$ cat src/rtl/branch_ckpt_ctrl.sv
// Branch checkpoint controller: orders live free-list snapshots and sequences mispredict recovery.
// Optional statistics counters are compiled in with `define BRCKPT_STATS_EN.
module branch_ckpt_ctrl #(
  parameter int ROB_WIDTH     = 4,
  parameter int MAX_BR        = 4,
  parameter int SETTLE_CYCLES = 2
) (
  input  logic                      clk,
  input  logic                      reset,
  input  logic                      br_dispatch_req,
  input  logic [ROB_WIDTH-1:0]      br_dispatch_tag,
  output logic                      br_dispatch_ready,
  output logic                      fl_is_branch_dispatch,
  output logic [ROB_WIDTH-1:0]      fl_dispatch_tag,
  input  logic                      resolve_valid,
  input  logic [ROB_WIDTH-1:0]      resolve_tag,
  input  logic                      resolve_mispredict,
  output logic                      resolve_ready,
  output logic                      fl_branch_mispredict,
  output logic [ROB_WIDTH-1:0]      fl_recovery_tag,
  input  logic                      flush_valid,
  output logic                      recovery_busy,
  output logic [$clog2(MAX_BR):0]   ckpt_count,
  output logic                      resolve_unknown,
  output logic [15:0]               stat_mispredicts,
  output logic [15:0]               stat_stall_cycles
);

  localparam int IW  = $clog2(MAX_BR);
  localparam int PW  = IW + 1;
  localparam int SCW = (SETTLE_CYCLES > 3) ? $clog2(SETTLE_CYCLES + 1) : 2;

  typedef enum logic [1:0] {IDLE, RESTORE, SETTLE} state_e;

  state_e               state_q, state_d;
  logic [SCW-1:0]       settle_q, settle_d;
  logic [PW-1:0]        head_q, head_d, tail_q, tail_d;
  logic [ROB_WIDTH-1:0] rec_tag_q, rec_tag_d;
  logic                 unk_q, unk_d;
  logic [ROB_WIDTH-1:0] tag_q [MAX_BR];
  logic                 res_q [MAX_BR];

  logic [PW-1:0] count;
  logic          idle, hit, hit_resolved, res_fire, push, pop, mp_take, ok_take;
  logic [IW-1:0] hit_idx, hit_off, off_v;
  logic [PW-1:0] hit_ptr;

  assign count = tail_q - head_q;
  assign idle  = (state_q == IDLE);

  // A slot is live when its distance from head (mod depth) is below the count.
  always_comb begin
    hit     = 1'b0;
    hit_idx = '0;
    hit_off = '0;
    off_v   = '0;
    for (int i = 0; i < MAX_BR; i++) begin
      off_v = IW'(i) - head_q[IW-1:0];
      if (!hit && ({1'b0, off_v} < count) && (tag_q[i] == resolve_tag)) begin
        hit     = 1'b1;
        hit_idx = IW'(i);
        hit_off = off_v;
      end
    end
  end

  assign hit_ptr      = head_q + {1'b0, hit_off};
  assign hit_resolved = res_q[hit_idx];

  assign resolve_ready     = idle && !flush_valid;
  assign br_dispatch_ready = idle && (count < PW'(MAX_BR)) &&
                             !(resolve_valid && resolve_mispredict && hit) && !flush_valid;
  assign fl_is_branch_dispatch = br_dispatch_req && br_dispatch_ready;
  assign fl_dispatch_tag       = br_dispatch_tag;

  assign res_fire = resolve_valid && resolve_ready;
  assign push     = fl_is_branch_dispatch;
  assign pop      = (count != '0) && res_q[head_q[IW-1:0]];
  assign mp_take  = res_fire && resolve_mispredict && hit && !hit_resolved;
  assign ok_take  = res_fire && !resolve_mispredict && hit;
  assign unk_d    = res_fire && (!hit || (resolve_mispredict && hit_resolved));

  assign head_d = head_q + PW'(pop);
  assign tail_d = mp_take ? hit_ptr : tail_q + PW'(push);

  always_comb begin
    state_d   = state_q;
    settle_d  = settle_q;
    rec_tag_d = rec_tag_q;
    case (state_q)
      IDLE: begin
        if (mp_take) begin
          state_d   = RESTORE;
          rec_tag_d = resolve_tag;
        end
      end
      RESTORE: begin
        settle_d = SCW'(SETTLE_CYCLES);
        state_d  = SETTLE;
      end
      SETTLE: begin
        if (settle_q <= SCW'(1)) begin
          settle_d = '0;
          state_d  = IDLE;
        end else begin
          settle_d = settle_q - SCW'(1);
        end
      end
      default: state_d = IDLE;
    endcase
  end

  always_ff @(posedge clk) begin
    if (reset || flush_valid) begin
      state_q  <= IDLE;
      settle_q <= '0;
      head_q   <= '0;
      tail_q   <= '0;
      unk_q    <= 1'b0;
      if (reset) rec_tag_q <= '0;
    end else begin
      state_q   <= state_d;
      settle_q  <= settle_d;
      head_q    <= head_d;
      tail_q    <= tail_d;
      rec_tag_q <= rec_tag_d;
      unk_q     <= unk_d;
    end
  end

  // Push slot is never live (not full), so it cannot collide with a resolve write.
  always_ff @(posedge clk) begin
    if (reset) begin
      for (int i = 0; i < MAX_BR; i++) begin
        tag_q[i] <= '0;
        res_q[i] <= 1'b0;
      end
    end else if (!flush_valid) begin
      if (push) begin
        tag_q[tail_q[IW-1:0]] <= br_dispatch_tag;
        res_q[tail_q[IW-1:0]] <= 1'b0;
      end
      if (ok_take) res_q[hit_idx] <= 1'b1;
    end
  end

  assign fl_branch_mispredict = (state_q == RESTORE) && !flush_valid;
  assign fl_recovery_tag      = fl_branch_mispredict ? rec_tag_q : '0;
  assign recovery_busy        = !idle;
  assign ckpt_count           = count;
  assign resolve_unknown      = unk_q;

`ifdef BRCKPT_STATS_EN
  logic [15:0] stat_mp_q, stat_st_q;

  always_ff @(posedge clk) begin
    if (reset) begin
      stat_mp_q <= '0;
      stat_st_q <= '0;
    end else begin
      if (mp_take && (stat_mp_q != 16'hFFFF)) stat_mp_q <= stat_mp_q + 16'd1;
      if (br_dispatch_req && !br_dispatch_ready && (stat_st_q != 16'hFFFF))
        stat_st_q <= stat_st_q + 16'd1;
    end
  end

  assign stat_mispredicts  = stat_mp_q;
  assign stat_stall_cycles = stat_st_q;
`else
  assign stat_mispredicts  = 16'd0;
  assign stat_stall_cycles = 16'd0;
`endif

endmodule

$ cat config.mk
export PLATFORM = ihp-sg13g2
export DESIGN_NAME = branch_ckpt_ctrl
export DESIGN_NICKNAME = d
export VERILOG_FILES = /design/src/rtl/branch_ckpt_ctrl.sv
export SDC_FILE = /design/constraint.sdc
export NUM_CORES = 1
export LEC_CHECK = 0
export ABC_AREA = 1
export BUFFER_PORTS_ARGS = -buffer_cell sg13g2_buf_2
export CAP_MARGIN = 20
export CORE_ASPECT_RATIO = 2
export CORE_MARGIN = 22
export CORE_UTILIZATION = 50
export DETAILED_ROUTE_END_ITERATION = 10
export PLACE_DENSITY = 0.76
export SLEW_MARGIN = 20
export SYNTH_ARGS = -nofsm -noshare
export SYNTH_HDL_FRONTEND = slang
export SYNTH_SLANG_ARGS = --single-unit
export TNS_END_PERCENT = 5
$ cat constraint.sdc
create_clock -name clk -period 1.7 [get_ports clk]
set_input_delay 0.17 -clock clk [delete_from_list [all_inputs] [get_ports clk]]
set_output_delay 0.17 -clock clk [all_outputs]
set_load 0.005 [all_outputs]
======== Word level (Yosys, flattened, before mapping) ========
Memories as Yosys holds them, arrays and structs flattened. A register that Yosys moved wholly into a read port is not among the register bits.
Cells that the tools add are included.
word-level totals
  register bits ........................... 15
  RAM bits ................................ 20
  input port bits ......................... 14
  output and inout bits ................... 49
  logic and storage cells ................. 119
  memories ................................ 2
operators by class
  add/subtract/negate cells ............... 9
  $lt $le $gt $ge ......................... 6
  eq/ne operators ......................... 9
  muxes and demuxes ....................... 42
  reductions and logical operators ........ 45
memory list
  name   words  width  rd ports  clocked after Yosys merged registers in  wr ports  line  source
  tag_q  4      4      4         0                                        4         40    logic [ROB_WIDTH-1:0] tag_q [MAX_BR];
  res_q  4      1      2         1                                        4         41    logic res_q [MAX_BR];
operator list
  kind                                                 count
  2-to-1 mux 2 bit                                     13
  logical AND 1 bit                                    24
  2-to-1 mux 4 bit                                     6
  2-to-1 mux 1 bit                                     20
  equality test 4 bit                                  4
  < comparator 2 x 3 -> 1 bit                          4
  logical NOT 1 bit                                    9
  adder 3 x 1 -> 3 bit                                 2
  case mux 2 bit (3 select lines)                      1
  nonzero test 2 bit                                   3
  != test 2 bit, second input constant                 2
  case mux 2 bit (2 select lines)                      1
  OR reduction 4 bit                                   1
  subtractor 1 x 2 -> 2 bit, first input constant      2
  subtractor 2 bit, first input constant               2
  adder 3 x 2 -> 3 bit                                 1
  < comparator 3 bit, second input constant            1
  2-to-1 mux 3 bit                                     1
  AND reduction 3 bit                                  1
  nonzero test 3 bit                                   1
  subtractor 3 bit                                     1
  equality test 2 x 1 -> 1 bit, second input constant  1
  equality test 2 bit, second input constant           1
  <= comparator 2 x 1 -> 1 bit, second input constant  1
  6 further kinds                                      8

======== Longest topological paths before layout ========
  word-level depth ........................ 27
  gate-level depth with buffers ........... 20
  depth with buffers taken out ............ 19

======== Worst setup path after synthesis ========
No wires, ideal clock.
  path kind ............................... reg2reg
  from .................................... reg head_q[0]
  to ...................................... mem tag_q[1][0]
  library setup time ...................... 0.123 ns
  data arrival time ....................... 1.442 ns
  required time ........................... 1.577 ns
  slack ................................... 0.135 ns
  stages on the path, launching flop included .. 17
  buffers on the path ..................... 1
  clock period less this slack ............ 1.565 ns
  path through ............................ dfrbpq_1 -> inv_4 -> nor2_2 -> nand2_2 -> nand2_1 -> nand2_2 -> nand2_2 -> nand2_1 -> nand2_2 -> nand4_1 -> nand2_2 -> nand3_1 -> nor2_2 -> nand3_1 -> buf_4 -> nand3_1 -> o21ai_1
RTL lines
  element                 line  source
  start, declared         37    logic [PW-1:0] head_q, head_d, tail_q, tail_d;
  start signal, assigned  117   head_q <= '0;
  start signal, assigned  124   head_q <= head_d;
  end, declared           40

======== Worst setup path in the final report ========
  from .................................... reg tail_q[2]
  to ...................................... reg rec_tag_q[3]
between the ends
  cells in the longest elaborated chain, start to end .. 21
  elaborated cells between the ends (all ways) .. 28
  those cells by class .................... add/sub (1); order compare (4); mux (7); reduce/logical (15); memory (1)
RTL lines
  element                                 line  source
  start, declared                         37
  start signal, assigned                  125   tail_q <= tail_d;
  subtractor 3 bit *                      48    assign count = tail_q - head_q;
  < comparator 2 x 3 -> 1 bit             59    if (!hit && ({1'b0, off_v} < count) && (tag_q[i] == resolve_tag)) begin
  logical AND 1 bit                       59
  2-to-1 mux 1 bit                        59
  logical NOT 1 bit                       59
  logical AND 1 bit (2 in a row)          59
  2-to-1 mux 1 bit                        59
  logical NOT 1 bit                       59
  [3 not listed]                          n/a
  logical NOT 1 bit                       59
  logical AND 1 bit (2 in a row)          59
  2-to-1 mux 2 bit                        59
  memory read (4 x 1 bit)                 n/a
  logical NOT 1 bit                       79    assign mp_take = res_fire && resolve_mispredict && hit && !hit_resolved;
  logical AND 1 bit *                     79
  nonzero test 2 bit (no source line) *   n/a
  AND reduction 3 bit (no source line) *  n/a
  end signal, assigned                    126   rec_tag_q <= rec_tag_d;
  end, declared                           38    logic [ROB_WIDTH-1:0] rec_tag_q, rec_tag_d;
Every way passes the cells marked *; elsewhere a longest branch is shown, timed or not.
A chain may end at the register's enable or synchronous reset.

==> summary.txt <==
Logic synthesis
  • Post-synth top cells: nand2_1 (49), buf_1 (36), dfrbpq_1 (35), nand3_1 (35), inv_1 (32)
  • Largest family of logic cells by synthesized area: simple AND/OR/NAND/NOR gates
  • Post-Syn Area: 4160 µm²
  • Post-Syn Area per Cell: 13.3 µm²
  • Synth top area cells: dfrbpq_1 (41%), nand2_1 (8.6%), nand3_1 (7.6%)
  • Cell with the most instances after synthesis: nand2_1
  • Top FF cell, synth: dfrbpq_1
  • Mux share of post-synthesis cell area: 0%
  • Post-Syn Instances: 313
  • Sequential area share after synthesis: 41.2%
  • Post-synthesis compound-gate area fraction: 8.34%
  • Simple-gate share of the synthesized area: 28.7%
  • Post-synth top area cell: dfrbpq_1
  • Xor/xnor cell area share of the yosys netlist: 7.68%
  • Yosys cell types: 31
  • Synth warn: 1
  • Seq cells post-synth: 35
  • Post-synth top area share: 41.2%

Layout
  • Non-filler cells, final: 439
  • Area growth from synthesis to layout: 25.1%
  • Multi-input logic area: 1900 µm²
  • Reg area: 1720 µm²
  • Fillers: 457
  • Final nets: 450
  • Layout cell share with drive strength beyond 1: 17.5%
  • Util after Layout: 64.8%
  • Diode count: 0

Clocking
  • Clock Sinks: 35
  • Worst skew pair latency: 0.23 ns
  • TritonCTS Buffers: 9
  • H-tree depth: 3
  • CTS tree: built
  • CTS Hold Bufs: 0
  • CTS root buffer: buf_4
  • Clock Path Buffers: 2
  • Clock-pin slew of the registers on the worst-case setup and hold paths: 0.04 ns

Pwr
  • Pwr dens: 317 nW/µm²
  • Clock share of power: 25.3%
  • Peak VDD IR: 5.02 mV
  • Seq pwr share: 68.2%
  • Sw Ratio: 17.5%
  • Lkg Pwr: 0.191 µW
  • Int Pwr: 1360 µW
  • Comb pwr share: 6.6%
  • NetSw: 289 µW

Detailed routing
  • Via Count: 2246
  • ANT nets after route: 0
  • Post-Route WL: 9590 µm
  • Routed wl Metal4: 487 µm
  • Drt first pass iters: 4
  • DRC Markers: 0
  • DRT iter0 DRCs: 120
  • Routed length per instance: 21.8 µm
  • Drt via density: 5.12
  • Metal3 wire len: 3510 µm
  • WL Metal2: 5600 µm

Hold path
  • Worst Hold Class: input port to flip-flop
  • WHS Endpoint: resolve_unknown
  • Hold path depth: 3
  • Critical hold path startpoint: resolve_valid

Critical path
  • Reg2Reg Setup Slack: -0.04 ns
  • Crit Path Max Fanout: 5
  • Worst setup SP type: flip-flop
  • WP data required: 1.80 ns
  • Worst R2R End: rec_tag_q[3]
  • Arrival time of the worst setup path: 1.83 ns
  • R2r startpoint: tail_q[2]
  • R2R depth: 16
  • Setup CP Type: flip-flop to flip-flop
  • Crit. Startpoint: tail_q[2]
  • Worst Setup End Kind: flip-flop

Run
  • Max-cap violations: 0

GRT
  • Grt ovf: 0
  • Number of global-route vias before repair: 2189
  • Global-route wire length before repair: 14500 µm
  • Initial antenna violation count: 0
  • Largest net degree at the start of global routing: 9
  • Total GRT Usage: 7.22%

Timing
  • Worst setup margin: -0.0369 ns
  • Worst rel slew slack: 91.8%
  • Fin Setup TNS: -0.0465 ns
  • Actual slew at the worst max-slew pin: 0.207 ns
  • Setup violators final: 2
  • Tcrit/Tclk final: 102%
  • Period minus WS final: 1.74 ns
  • Fin. Hold Viols: 0
  • RSZ-0062 raised after global routing: true
  • Max Clock Freq: 576 MHz
  • Max-fanout violation count: 0
  • Count of pins over their slew limit: 0
  • Clock Skew: 0.00906 ns

Place
  • Inst Count DP: 407
  • Port buffer count: 30
  • GPL Wtd Cong: 0.546
  • Dpl hpwl: 7700 µm

Die
  • Core area: 8020 µm²
  • Die Span X: 108 µm
  • Tap Count: 0
  • Initial Util: 51.8%
  • Standard-cell rows: 33
  • Die Y: 173 µm
  • Ports: 63
  • DIE AREA: 18800 µm²

Outcome
  • Status: finished, violations left
  • Failing checks: setup timing
==> per-layer routing <==
metal | up-vias | part of all wire (%) | track usage, %
Metal5 | - | 0 | 0
Metal4 | 0 | 5.1 | 0.382
Metal3 | 67 | 37 | 9.33
Metal2 | 996 | 58 | 20.8
Metal1 | 1183 | - | -
==> how the worst max path moves through the flow <==
stage / to / slack, ns / cells after the start
floorplan: tag_q[1][0] / 0.14 / 16
global placement: tail_q[1] / -0.07 / 14
detailed placement: tail_q[1] / -0.1 / 14
CTS: fl_is_branch_dispatch / -0.006 / 13
global route: rec_tag_q[1] / -0.14 / 18
finish: rec_tag_q[3] / -0.04 / 16
==> sequential cells by signal (all words and copies together), names as in the netlist <==
| name | cells |
|---|---|
| tag_q | 16 |
| rec_tag_q | 4 |
| res_q | 4 |
| head_q | 3 |
| tail_q | 3 |
| settle_q | 2 |
| state_q | 2 |
| resolve_unknown | 1 |
==> per-stage QoR <==
stage	hold slack (ns)	worst slack, ns	power, µW	cell area, µm²
floorplan	0.241	0.135	1210	4630
global placement	0.289	-0.0679	1240	4860
detailed placement	0.290	-0.0953	1240	4860
CTS	0.129	-0.00556	1650	5090
global route	0.153	-0.143	1710	5200
finish	0.156	-0.0369	1650	5200
==> timing repair <==
action	in CTS	in global routing
endpoints found under the setup margin	17	29
gates resized for setup	7	7
setup buffers	7	11
pin swaps	0	5
==> area by class of cell <==
class	instances	share of cell area [%]
Tie cell	67	9.35
Inverter	35	4.08
Multi-Input combinational cell	200	36.5
Timing Repair Buffer	88	13.9
Sequential cell	35	33.1
Clock inverter	5	0.523
Clock buffer	9	2.51
==> power by group through the flow <==
stage	Sequential [µW]	Combinational [µW]	Clock [µW]
finish	1130	108	417
global route	1120	122	464
detailed placement	1140	99.0	0
global placement	1140	98.6	0
floorplan	1140	70.1	0
CTS	1130	100	427
==> cell usage in the layout (no fill, tap or decap), types with 5 or more instances in the layout <==
cell type  instances
tielo             32
buf_1             50
tiehi             35
nor2_1            23
buf_4             12
nand3_1           35
o21ai_1           24
nor3_1             5
nand2_1           44
a21oi_1            9
inv_1             36
dfrbpq_1          31
xor2_1            15
nand2_2           15
xnor2_1            7
buf_2             35
==> critical path: stages, from the launching register on <==
cell	delay, ns
dfrbpq_1	0.22
xor2_1	0.16
buf_1	0.11
nand2_2	0.06
nand2_2	0.06
nand2_1	0.07
nand2_2	0.05
nand4_1	0.11
buf_2	0.13
nand3_1	0.05
nand3_1	0.12
nand2_1	0.07
nand2_2	0.10
nor2_2	0.12
buf_1	0.09
nand2_1	0.05
o21ai_1	0.04
==> kinds of logic (layout without fill, tap and decap cells) <==
group,after synthesis,count (layout)
simple gates,141,141
buf+inv,76,137
other cells,2,67
compound gates,37,37
flops,35,35
xor+xnor,22,22
(Power assumes the default switching activity.)
